--- src/rtl/memory_arbiter_pkg.sv ---
// memory_arbiter_pkg: shared types and default widths for the CPU/DMA memory arbiter.
package memory_arbiter_pkg;
    localparam int ADDR_W = 128;
    localparam int DATA_W = 128;
    typedef enum logic {CPU_PRI, DMA_BURST} state_e;
    typedef enum logic [1:0] {OWN_NONE, OWN_CPU, OWN_DMA} owner_e;
endpackage

--- src/rtl/arb_counter.sv ---
// arb_counter: saturating up-counter with synchronous clear.
module arb_counter #(
    parameter int MAX = 8,
    parameter int W   = $clog2(MAX + 1)
) (
    input  logic         clk,
    input  logic         rst,
    input  logic         inc,
    input  logic         clr,
    output logic [W-1:0] cnt
);
    logic [W-1:0] cnt_q, cnt_d;
    always_comb cnt_d = clr ? '0 : (inc && cnt_q != W'(MAX)) ? cnt_q + 1'b1 : cnt_q;
    always_ff @(posedge clk or negedge rst) begin
        if (!rst) cnt_q <= '0;
        else      cnt_q <= cnt_d;
    end
    assign cnt = cnt_q;
endmodule

--- src/rtl/memory_arbiter.sv ---
// memory_arbiter: CPU-priority arbiter for one synchronous memory port, with
// starvation-triggered DMA bursts and tagged routing of read returns.
module memory_arbiter #(
    parameter int ADDR_W     = memory_arbiter_pkg::ADDR_W,
    parameter int DATA_W     = memory_arbiter_pkg::DATA_W,
    parameter int STARVE_MAX = 8,
    parameter int BURST_LEN  = 4
) (
    input  logic              clk,
    input  logic              rst,
    input  logic              cpu_req,
    input  logic              cpu_we,
    input  logic              cpu_vf,
    input  logic [ADDR_W-1:0] cpu_addr,
    input  logic [DATA_W-1:0] cpu_wd,
    output logic              cpu_gnt,
    output logic              cpu_rvalid,
    input  logic              dma_req,
    input  logic [ADDR_W-1:0] dma_addr,
    output logic              dma_gnt,
    output logic              dma_rvalid,
    output logic [DATA_W-1:0] rdata,
    output logic              mem_we,
    output logic              mem_vf,
    output logic [ADDR_W-1:0] mem_addr,
    output logic [DATA_W-1:0] mem_wd,
    input  logic [DATA_W-1:0] mem_rd,
    output logic              burst_active
);
    import memory_arbiter_pkg::*;

    localparam int SW = $clog2(STARVE_MAX + 1);
    localparam int BW = $clog2(BURST_LEN + 1);

    state_e            state_q, state_d;
    owner_e            owner_q, owner_d;
    logic [ADDR_W-1:0] addr_q, addr_d;
    logic [DATA_W-1:0] rdata_q, rdata_d;
    logic [SW-1:0]     starve_cnt;
    logic [BW-1:0]     burst_cnt;
    logic              starve_inc, starve_clr, burst_inc, burst_clr;

    arb_counter #(.MAX(STARVE_MAX), .W(SW)) u_starve (
        .clk(clk), .rst(rst), .inc(starve_inc), .clr(starve_clr), .cnt(starve_cnt)
    );

    arb_counter #(.MAX(BURST_LEN), .W(BW)) u_burst (
        .clk(clk), .rst(rst), .inc(burst_inc), .clr(burst_clr), .cnt(burst_cnt)
    );

    always_comb begin
        cpu_gnt = 1'b0;
        dma_gnt = 1'b0;
        state_d = state_q;
        // no grant may reach memory while reset is held
        if (rst) begin
            if (state_q == CPU_PRI) begin
                cpu_gnt = cpu_req;
                dma_gnt = dma_req & ~cpu_req;
            end else begin
                dma_gnt = dma_req;
                cpu_gnt = cpu_req & ~dma_req;
            end
        end
        starve_inc = (state_q == CPU_PRI) && dma_req && !dma_gnt;
        starve_clr = dma_gnt || (state_q == DMA_BURST);
        burst_inc  = (state_q == DMA_BURST) && dma_gnt;
        burst_clr  = (state_q == CPU_PRI);
        if (state_q == CPU_PRI)
            state_d = (starve_inc && starve_cnt == SW'(STARVE_MAX - 1)) ? DMA_BURST : CPU_PRI;
        else
            state_d = (!dma_req || burst_cnt == BW'(BURST_LEN - 1)) ? CPU_PRI : DMA_BURST;
        owner_d = (cpu_gnt && !cpu_we) ? OWN_CPU : dma_gnt ? OWN_DMA : OWN_NONE;
        addr_d  = cpu_gnt ? cpu_addr : dma_gnt ? dma_addr : addr_q;
        // hold the last returned word between reads
        rdata_d = (owner_q != OWN_NONE) ? mem_rd : rdata_q;
    end

    assign mem_addr     = addr_d;
    assign mem_we       = cpu_we & cpu_gnt;
    assign mem_vf       = cpu_vf & cpu_gnt;
    assign mem_wd       = cpu_wd;
    assign cpu_rvalid   = (owner_q == OWN_CPU);
    assign dma_rvalid   = (owner_q == OWN_DMA);
    assign rdata        = rdata_d;
    assign burst_active = (state_q == DMA_BURST);

    always_ff @(posedge clk or negedge rst) begin
        if (!rst) begin
            state_q <= CPU_PRI;
            owner_q <= OWN_NONE;
            addr_q  <= '0;
            rdata_q <= '0;
        end else begin
            state_q <= state_d;
            owner_q <= owner_d;
            addr_q  <= addr_d;
            rdata_q <= rdata_d;
        end
    end
endmodule
--- config.mk ---
export PLATFORM = ihp-sg13g2
export DESIGN_NAME = memory_arbiter
export DESIGN_NICKNAME = d
export VERILOG_FILES = /design/src/rtl/memory_arbiter_pkg.sv /design/src/rtl/arb_counter.sv /design/src/rtl/memory_arbiter.sv
export SDC_FILE = /design/constraint.sdc
export NUM_CORES = 1
export LEC_CHECK = 0
export ABC_AREA = 1
export BUFFER_PORTS_ARGS = -buffer_cell sg13g2_buf_2
export CAP_MARGIN = 15
export CORE_AREA = 30 30 280 283
export DETAILED_ROUTE_END_ITERATION = 10
export DIE_AREA = 0 0 310 313
export PLACE_DENSITY = 0.75
export RECOVER_POWER = 25
export SLEW_MARGIN = 5
export SYNTH_ARGS = -nofsm -noshare
export SYNTH_HDL_FRONTEND = slang
export SYNTH_SLANG_ARGS = --single-unit
--- constraint.sdc ---
create_clock -name clk -period 2.8 [get_ports clk]
set_clock_uncertainty 0.1 [all_clocks]
set_input_delay 0.14 -clock clk [delete_from_list [all_inputs] [get_ports clk]]
set_output_delay 0.14 -clock clk [all_outputs]
set_load 0.005 [all_outputs]
==> results of run 1 <==
## power by group
group          switching, mW  internal, mW
logic                   1.27          1.54
registers              0.171          6.11
clock network           1.19          2.35
## through the flow
stage	utilization	cells	power (mW)	setup slack, ns
global route	0.581	2308	13.0	0.405
floorplan	-	1296	7.29	1.80
finish	0.581	2308	12.6	0.557
CTS	0.581	2307	12.4	0.652
detailed placement	0.455	1905	8.42	0.782
global placement	0.455	1905	8.37	0.851
## registers in the layout, indices dropped and copies added (netlist names)
name          flops
burst_active      1
u_starve.cnt      4
u_burst.cnt       3
addr_q          128
owner_q           2
rdata_q         128
## timing repair
action,in CTS,in global routing
hold endpoints to repair,261,1
hold buffers,352,1
setup buffers,0,0
## per-layer routing
metal | vias to the layer above | track usage
Metal1 | 6281 | -
Metal3 | 719 | 0.196
Metal4 | 33 | 0.00956
Metal5 | - | 0.00216
Metal2 | 6883 | 0.284
## layout make-up
type / count / area share
multi-input cells: 817 / 0.226
repair buffers: 1163 / 0.355
clock buffers: 50 / 0.0573
flip-flops and latches: 266 / 0.360
inverters: 12 / 0.00196
## worst max-delay path, stage by stage
cell and delay [ns]:
dlygate4sd3_1 0.35, buf_1 0.14, nand2_1 0.11, nand2b_2 0.08, buf_1 0.25, buf_1 0.23, buf_1 0.20, buf_1 0.19
nand3_1 0.13, nand2_1 0.08, buf_2 0.10
## Yosys cell counts
master and n:
nand4_1 1, nand2b_1 257, buf_1 128, mux2_1 128
a22oi_1 1, nand2b_2 1, nand3_1 132, nor2_2 1
buf_2 16, xnor2_1 1, buf_8 19, inv_1 10
dfrbpq_1 266, nand2_2 27, nor2b_1 4, nor2_1 12
buf_4 36, nor3_1 4, inv_4 2, nand2_1 245
buf_16 2, a21oi_1 3
## cells by family (layout without fill, tap and decap cells)
logic type | Yosys count | after routing | share of synthesized area
DFF | 266 | 266 | 0.557
buffers and inverters | 213 | 1225 | 0.0945
muxes | 128 | 128 | 0.0992
xor gates and xnor gates | 1 | 1 | 0.000620
and+or+nand+nor | 684 | 684 | 0.248
AOI/OAI and AO/OA | 4 | 4 | 0.00163
## worst max path at each step
stage	start	end	slack, ns	cells after the start
2_1_floorplan	burst_active	mem_addr[18]	1.80	8
3_3_place_gp	rst	addr_q[51]	0.85	8
3_5_place_dp	rst	rdata_q[64]	0.78	8
4_1_cts	dma_req	mem_addr[78]	0.65	11
5_1_grt	owner_q[0]	rdata[89]	0.40	7
6_report	dma_req	mem_addr[63]	0.56	11
==> results.json, run 1 <==
{
  "wl_metal4_um": 5160,
  "clock_path_buffers": 3,
  "antenna-diode-count": 0,
  "achievable-frequency_mhz": 446,
  "yosysTopAreaCell": "dfrbpq_1",
  "final_antenna_net_count": 0,
  "layout.area.seq_sq_mm": 0.0130,
  "avgSynthCellArea_sq_um": 18.1,
  "leakage_nw": 2060,
  "finish.instance_area_sq_mm": 0.0362,
  "layout_worst_path_cycle_share": 0.801,
  "topRoutingLayerUsed": "Metal5",
  "run_status": "finished, final reports clean",
  "critPathArrivalTime_ns": 2.00,
  "row_count": 66,
  "drt-pass1-iter-count": 5,
  "vdd_ir_drop_max_mv": 6.62,
  "die_area_sq_mm": 0.0970,
  "path_class_of_the_lowest_slack_min_delay_path": "in -> reg",
  "areaGrowthSynthToFinish_pct": 54.5,
  "worstSetupPathType": "in -> out",
  "fin_worst_hold_slack_ns": 0.0290,
  "routed_wirelength_um": 93500,
  "cp_max_fo": 8,
  "grt_overflow_total": 0,
  "final-max-slew-violation-count": 0,
  "track_usage": 0.120,
  "drv.max_cap_violation_count": 0,
  "cts-buffers-inserted": 43,
  "worst_skew_pair_later_pin_latency_ns": 0.30,
  "final_period_minus_worst_setup_slack_ns": 2.24,
  "place_area_sq_mm": 0.0284,
  "fill_cells": 2855,
  "cp-start-kind": "input port",
  "wl_per_cell_um": 40.5,
  "initial_core_util": 0.376,
  "grt_antenna_before_repair": 0,
  "number_of_distinct_library_cells_after_synthesis": 22,
  "rr_worst_depth": 9,
  "place.port_buffers": 652,
  "clkSinkCount": 266,
  "hold-path-endpoint": "addr_q[30]",
  "grt_first_pass_wirelength_um": 129000,
  "route.metal3.wl_um": 42600,
  "layout-drive-gt1-share": 0.317,
  "first_global_vias": 14200,
  "sort_of_element_at_the_end_of_the_critical_path": "output pin",
  "detail_route.drc_violations": 0,
  "timing.rr.start": "burst_active",
  "max_fanout_violation_count": 0,
  "finalHoldViolations": 0,
  "yosys.area.top_type_share": 0.557,
  "timing.reg2reg.setup_slack_ns": 0.68,
  "yosysSeqAreaShare": 0.557,
  "dieWidth_um": 310,
  "io_pins": 909,
  "hold_path_depth": 4,
  "detailroute.via_count": 13900,
  "dieHeight_um": 313,
  "tapcell.inserted": 0,
  "cts.htree.levels": 3,
  "min-delay-start": "dma_addr[30]",
  "synth_seq_cells": 266,
  "setup_viol": 0,
  "core_area_sq_mm": 0.0623,
  "post_drt_via_cell_ratio": 6.03,
  "layout_commonest_cell": "buf_2",
  "yosysWarnings": 1,
  "postCtsResizedCells": 0,
  "dp_hpwl_um": 64100,
  "num-nets-final": 2821,
  "grt_max_degree": 9,
  "cp_data_required_time_ns": 2.56,
  "synthesis.area_sq_mm": 0.0234,
  "cts_tree": "built",
  "post_synth_inst_count": 1296,
  "layout_common_cells": "652 x buf_2, 353 x dlygate4sd3_1, 266 x dfrbpq_1, 257 x nand2b_1, 246 x nand2_1",
  "synth_area_leaders": "dfrbpq_1 56%, nand2b_1 10%, mux2_1 9.9%",
  "final_sum_of_negative_setup_slack_ns": 0,
  "syn_nets": 1814,
  "worstReg2RegEnd": "addr_q[65]",
  "finalWeightedCongestion": 0.656,
  "metal2_length_um": 45100,
  "cts-root-buf": "buf_8",
  "drtIter0Drc": 1257,
  "rsz0062_at_grt": "false",
  "max-slew-margin-rel": 0.883,
  "multiInputGateArea_sq_mm": 0.00817,
  "register_clock_pin_slew_on_the_reported_worst_setup_and_hold_paths_ns": 0.03,
  "least_margin_pin_slew_ns": 0.292,
  "power.density_cell_area_mw_per_mm2": 349
}
Note: power is estimated with default switching activity, not from simulation.
==> run 2, diff against run 1 <==
--- a/config.mk
+++ b/config.mk
@@ -8,10 +8,10 @@
 export ABC_AREA = 1
 export BUFFER_PORTS_ARGS = -buffer_cell sg13g2_buf_2
 export CAP_MARGIN = 15
-export CORE_AREA = 30 30 280 283
+export CORE_AREA = 30 30 281 284
 export DETAILED_ROUTE_END_ITERATION = 10
-export DIE_AREA = 0 0 310 313
-export PLACE_DENSITY = 0.75
+export DIE_AREA = 0 0 311 314
+export PLACE_DENSITY = 0.74
 export RECOVER_POWER = 25
 export SLEW_MARGIN = 5
 export SYNTH_ARGS = -nofsm -noshare
==> constraint.sdc (replaced) <==
create_clock -name clk -period 2.3 [get_ports clk]
set_clock_uncertainty 0.1 [all_clocks]
set_input_delay 0.115 -clock clk [delete_from_list [all_inputs] [get_ports clk]]
set_output_delay 0.115 -clock clk [all_outputs]
set_load 0.005 [all_outputs]
==> run 2 against run 1 <==
  * Routed wire length down 0.22%
  * Worst hold slack better by 0.012 ns
  * Register-to-register slack worse by 0.33 ns
  * Global-route usage down 0.21 points
  * Count of clock-buffer cells in the layout unchanged
  * Power up 22%
  * Largest power group unchanged
==> results.json, run 2 (same netlist as run 1, synthesis figures left out) <==
{
  "intPower_mw": 12.3,
  "place.port_buffers": 652,
  "max_fanout_violation_count": 0,
  "cp_data_required_time_ns": 2.38,
  "critical-path-max-stage-delay_ns": 0.41,
  "drt-pass1-iter-count": 5,
  "antenna-diode-count": 0,
  "finalWeightedCongestion": 0.663,
  "register_clock_pin_slew_on_the_reported_worst_setup_and_hold_paths_ns": 0.03,
  "power.sequential.fraction": 0.494,
  "layout_common_cells": "664 x buf_2, 382 x dlygate4sd3_1, 266 x dfrbpq_1, 257 x nand2b_1, 245 x nand2_1",
  "dp_hpwl_um": 64800,
  "detail_route.drc_violations": 0,
  "final-max-slew-violation-count": 0,
  "critPathArrivalTime_ns": 2.24,
  "switching_power_mw": 3.18,
  "io_pins": 909,
  "drtIter0Drc": 1109,
  "setup_viol": 0,
  "cp_max_fo": 8,
  "timing.rr.start": "burst_active",
  "die_area_sq_mm": 0.0977,
  "dieWidth_um": 311,
  "achievable-frequency_mhz": 463,
  "final_sum_of_negative_setup_slack_ns": 0,
  "power.density_cell_area_mw_per_mm2": 421,
  "critical_path.top_delay_family": "buffers and inverters",
  "final_period_minus_worst_setup_slack_ns": 2.16,
  "run_status": "finished, final reports clean",
  "grt_antenna_before_repair": 0,
  "cts_tree": "built",
  "power.switching_fraction": 0.206,
  "power.share.clock": 0.278,
  "cp-start-kind": "input port",
  "cts_post_setup_buffers_inserted": 0,
  "grt_max_degree": 9,
  "sort_of_element_at_the_end_of_the_critical_path": "register",
  "row_count": 67,
  "num-nets-final": 2851,
  "metal2_length_um": 44100,
  "grt_first_pass_wirelength_um": 127000,
  "setup.worst_path.start": "rst",
  "leakage_nw": 2110,
  "initial_core_util": 0.369,
  "max-slew-margin-rel": 0.824,
  "detailroute.via_count": 13900,
  "layout_worst_path_cycle_share": 0.939,
  "core_area_sq_mm": 0.0635,
  "min-delay-start": "dma_addr[118]",
  "finalHoldViolations": 0,
  "layout_commonest_cell": "buf_2",
  "crit_slowest_cell": "dlygate4sd3_1",
  "path_common_cell": "buf_2",
  "cts-root-buf": "buf_8",
  "dieHeight_um": 314,
  "tapcell.inserted": 0,
  "fill_cells": 2930,
  "wl_per_cell_um": 39.9,
  "layout-drive-gt1-share": 0.320,
  "final_antenna_net_count": 0,
  "first_global_vias": 14200,
  "clock_path_buffers": 3,
  "track_usage": 0.118,
  "areaGrowthSynthToFinish_pct": 56.8,
  "cts-buffers-inserted": 43,
  "cp_num_buf_inv": 7,
  "crit_path_cells": "dlygate4sd3_1 > buf_2 > buf_2 > nand2_2 > nor2_1 > buf_2 > buf_1 > buf_2 > nand2b_1 > nand3_1 > nand2_1 > dlygate4sd3_1",
  "path_class_of_the_lowest_slack_min_delay_path": "in -> reg",
  "worstSetupPathType": "in -> reg",
  "least_margin_pin_slew_ns": 0.442,
  "clkSinkCount": 266,
  "wl_metal4_um": 5270,
  "vdd_ir_drop_max_mv": 4.01,
  "grt_overflow_total": 0,
  "routed_wirelength_um": 93300,
  "route.metal3.wl_um": 43800,
  "post_drt_via_cell_ratio": 5.95,
  "rsz0062_at_grt": "false",
  "part_of_the_power_in_combinational_logic": 0.228,
  "fin_worst_hold_slack_ns": 0.0410,
  "drv.max_cap_violation_count": 0,
  "cts.htree.levels": 3,
  "worst_skew_pair_later_pin_latency_ns": 0.31
}
-- run 2: changes by cell type in the layout (fill, tap and decap cells not counted), moves of 2 or more --
cell           previous run  this run
buf_8                     9        11
dlygate4sd3_1           353       382
buf_1                   158       144
buf_2                   652       664
-- run 2: path summary, 6_finish.rpt --
path,end,slack [ns],cells after the start
min reg2reg,u_burst.cnt[0],0.21,2
max reg2reg,addr_q[83],0.35,8
max in group asynchronous,rdata_q[53],0.44,7
min in group asynchronous,rdata_q[104],0.36,2
min,addr_q[118],0.04,4
max,addr_q[89],0.14,12
-- run 2: power by group through the flow --
stage	clock network [mW]	registers, mW	logic, mW
CTS	4.29	7.60	3.37
global placement	0	7.61	2.60
global route	4.48	7.68	3.75
floorplan	0	7.59	1.28
finish	4.29	7.64	3.53
detailed placement	0	7.65	2.62
-- run 2: layer usage --
metal | vias up | GRT usage | share of wire
Metal1 | 6334 | - | -
Metal2 | 6839 | 0.273 | 0.47
Metal3 | 714 | 0.199 | 0.47
Metal4 | 22 | 0.00910 | 0.057
Metal5 | - | 0 | 0.0013
-- run 2: worst reg2reg max path, stage delays in order, from the launching register on --
cell,delay [ns]
dfrbpq_1,0.23
nand2_1,0.09
nand2b_2,0.18
inv_4,0.14
buf_1,0.25
buf_1,0.24
nand2_1,0.12
nand2_1,0.10
dlygate4sd3_1,0.39
-- run 2: final cells by class --
cell class / count / area, sq um / area share
Timing Repair Buffer: 1193 / 13400 / 0.364
Clock buffer: 50 / 2070 / 0.0564
Sequential cell: 266 / 13000 / 0.355
Inverter: 12 / 76.2 / 0.00208
Multi-Input combinational cell: 817 / 8170 / 0.223
-- run 2: metrics by stage --
step	instance area [sq um]	worst slack, ns	util	total power [mW]	std cells
after global placement	28400	0.474	0.448	10.2	1906
after global routing	36700	0.0106	0.579	15.9	2338
after CTS	36700	0.0547	0.578	15.3	2335
after detailed placement	28400	0.428	0.448	10.3	1906
after floorplan	23400	1.31	-	8.87	1296
final	36700	0.141	0.579	15.5	2338
-- run 2: timing repair --
action	in CTS	in global routing
gates resized for setup	0	5
hold buffers	379	3
setup endpoints to repair	0	79
hold endpoints to repair	265	3
==> run 3, diff against run 2 <==
--- a/config.mk
+++ b/config.mk
@@ -8,10 +8,10 @@
 export ABC_AREA = 1
 export BUFFER_PORTS_ARGS = -buffer_cell sg13g2_buf_2
 export CAP_MARGIN = 15
-export CORE_AREA = 30 30 281 284
+export CORE_AREA = 30 30 278 281
 export DETAILED_ROUTE_END_ITERATION = 10
-export DIE_AREA = 0 0 311 314
-export PLACE_DENSITY = 0.74
+export DIE_AREA = 0 0 308 311
+export PLACE_DENSITY = 0.79
 export RECOVER_POWER = 25
 export SLEW_MARGIN = 5
 export SYNTH_ARGS = -nofsm -noshare
==> constraint.sdc (replaced) <==
create_clock -name clk -period 1.75 [get_ports clk]
set_clock_uncertainty 0.1 [all_clocks]
set_input_delay 0.0875 -clock clk [delete_from_list [all_inputs] [get_ports clk]]
set_output_delay 0.0875 -clock clk [all_outputs]
set_load 0.005 [all_outputs]
==> run 3 against run 2 <==
  * Cell count increased by 0.64%
  * Combinational power increased by 38%
  * Flip-flop and latch count did not move
  * Worst hold slack got worse by 0.020 ns
  * Clock power up 34%
  * Worst setup slack lost 0.097 ns
  * Core utilization rose by 2.3 points
  * Register-to-register slack worse by 0.31 ns
  * Largest cell class unchanged
==> results.json, run 3 (same netlist as run 1, synthesis figures left out) <==
{
  "num-nets-final": 2866,
  "post_drt_via_cell_ratio": 6.23,
  "worstSetupPathType": "reg -> reg",
  "final_antenna_net_count": 0,
  "timing.reg2reg.setup_slack_ns": 0.04,
  "timing.rr.start": "burst_active",
  "power.density_cell_area_mw_per_mm2": 556,
  "io_pins": 909,
  "grt_overflow_total": 0,
  "wl_per_cell_um": 42.8,
  "setup_viol": 0,
  "final_sum_of_negative_setup_slack_ns": 0,
  "cp-start-kind": "register",
  "max_fanout_violation_count": 0,
  "place_area_sq_mm": 0.0285,
  "areaGrowthSynthToFinish_pct": 58.8,
  "antenna-diode-count": 0,
  "cts.htree.levels": 3,
  "least_margin_pin_slew_ns": 0.293,
  "worstReg2RegEnd": "addr_q[74]",
  "finish.instance_area_sq_mm": 0.0372,
  "route.metal3.wl_um": 44800,
  "place_ws_ns": 0.0650,
  "final_period_minus_worst_setup_slack_ns": 1.71,
  "grt_first_pass_wirelength_um": 134000,
  "layout-drive-gt1-share": 0.344,
  "critPathArrivalTime_ns": 1.79,
  "setup.worst_path.start": "burst_active",
  "cts-buffers-inserted": 43,
  "dp_hpwl_um": 65400,
  "grt_antenna_before_repair": 0,
  "register_clock_pin_slew_on_the_reported_worst_setup_and_hold_paths_ns": 0.03,
  "leakage_nw": 1990,
  "vdd_ir_drop_max_mv": 6.73,
  "tapcell.inserted": 0,
  "layout_worst_path_cycle_share": 0.975,
  "layout_common_cells": "697 x buf_2, 388 x dlygate4sd3_1, 265 x dfrbpq_1, 257 x nand2b_1, 237 x nand2_1",
  "rr_worst_depth": 10,
  "clock_path_buffers": 3,
  "initial_core_util": 0.379,
  "track_usage": 0.128,
  "detail_route.drc_violations": 0,
  "fin_worst_hold_slack_ns": 0.0207,
  "place.port_buffers": 652,
  "routed_wirelength_um": 101000,
  "cts_tree": "built",
  "crit_end": "addr_q[74]",
  "drtIter0Drc": 1399,
  "drv.max_cap_violation_count": 0,
  "final-max-slew-violation-count": 0,
  "dieHeight_um": 311,
  "first_global_vias": 14500,
  "grt_max_degree": 9,
  "detailroute.via_count": 14700,
  "rsz0062_at_grt": "true",
  "setup_slack_ns": 0.0445,
  "die_area_sq_mm": 0.0958,
  "run_status": "finished, final reports clean",
  "layout_commonest_cell": "buf_2",
  "clkSinkCount": 266,
  "cts-root-buf": "buf_8",
  "worst_skew_pair_later_pin_latency_ns": 0.30,
  "cp_max_fo": 7,
  "row_count": 66,
  "core_area_sq_mm": 0.0618,
  "metal2_length_um": 48700,
  "dieWidth_um": 308,
  "wl_metal4_um": 7010,
  "cp_data_required_time_ns": 1.84,
  "max-slew-margin-rel": 0.883,
  "sort_of_element_at_the_end_of_the_critical_path": "register",
  "achievable-frequency_mhz": 586,
  "finalWeightedCongestion": 0.654,
  "finalHoldViolations": 0,
  "path_class_of_the_lowest_slack_min_delay_path": "in -> reg",
  "drt-pass1-iter-count": 5
}
[run 3: cell count changes in the layout (fill, tap and decap cells not counted), sizes merged]
cell and delta:
buf +9, dlygate4sd3 +6
[run 3: report_power, final]
| group | total, mW | internal (mW) | switching, mW |
|---|---|---|---|
| sequential | 10.1 | 9.77 | 0.292 |
| combinational | 4.86 | 2.68 | 2.19 |
| clock | 5.73 | 3.77 | 1.96 |
| total | 20.7 | 16.2 | 4.43 |
[run 3: critical path, cell delays in order (launching register included)]
cell and delay, ns:
dfrbpq_2 0.20, inv_1 0.06, nand2_1 0.06, nand2_2 0.06
buf_8 0.09, buf_2 0.13, buf_1 0.15, nand2b_1 0.11
nand3_1 0.08, nand2_1 0.12, dlygate4sd3_1 0.42
[run 3: through the flow]
| step | power (mW) | instances | util |
|---|---|---|---|
| 2_1_floorplan | 11.7 | 1296 | - |
| 3_3_place_gp | 13.4 | 1911 | 0.461 |
| 3_5_place_dp | 13.5 | 1912 | 0.462 |
| 4_1_cts | 20.1 | 2350 | 0.598 |
| 5_1_grt | 21.2 | 2353 | 0.602 |
| 6_report | 20.7 | 2353 | 0.602 |
[run 3: layout make-up]
type                            instances  area, sq um
Clock buffer                           50         2070
Fill cell                            2757        24600
Inverter                               12         76.2
Multi-Input combinational cell        817         8200
Sequential cell                       266        13000
Timing Repair Buffer                 1208        13800
[run 3: how the worst min path moves through the flow]
stage | startpoint | endpoint | cells past startpoint
2_1_floorplan | cpu_we | owner_q[0] | 1
3_3_place_gp | cpu_wd[100] | mem_wd[100] | 0
3_5_place_dp | cpu_wd[100] | mem_wd[100] | 0
4_1_cts | dma_req | u_starve.cnt[2] | 5
5_1_grt | dma_addr[26] | addr_q[26] | 4
6_report | dma_addr[26] | addr_q[26] | 4
[run 3: repair_timing]
action | 4_1_cts | 5_1_grt
hold endpoints to repair | 263 | 1
hold buffers | 387 | 1
setup buffers | 1 | 2
pin swaps | 1 | 2
endpoints found under the setup margin | 102 | 240
resized for setup | 7 | 72
[run 3: metal layers]
metal / up-vias / GRT usage / part of all wire
Metal1: 6357 / - / -
Metal2: 7245 / 0.308 / 0.48
Metal3: 1026 / 0.205 / 0.44
Metal4: 28 / 0.00925 / 0.070
Metal5: - / 0 / 0.0020
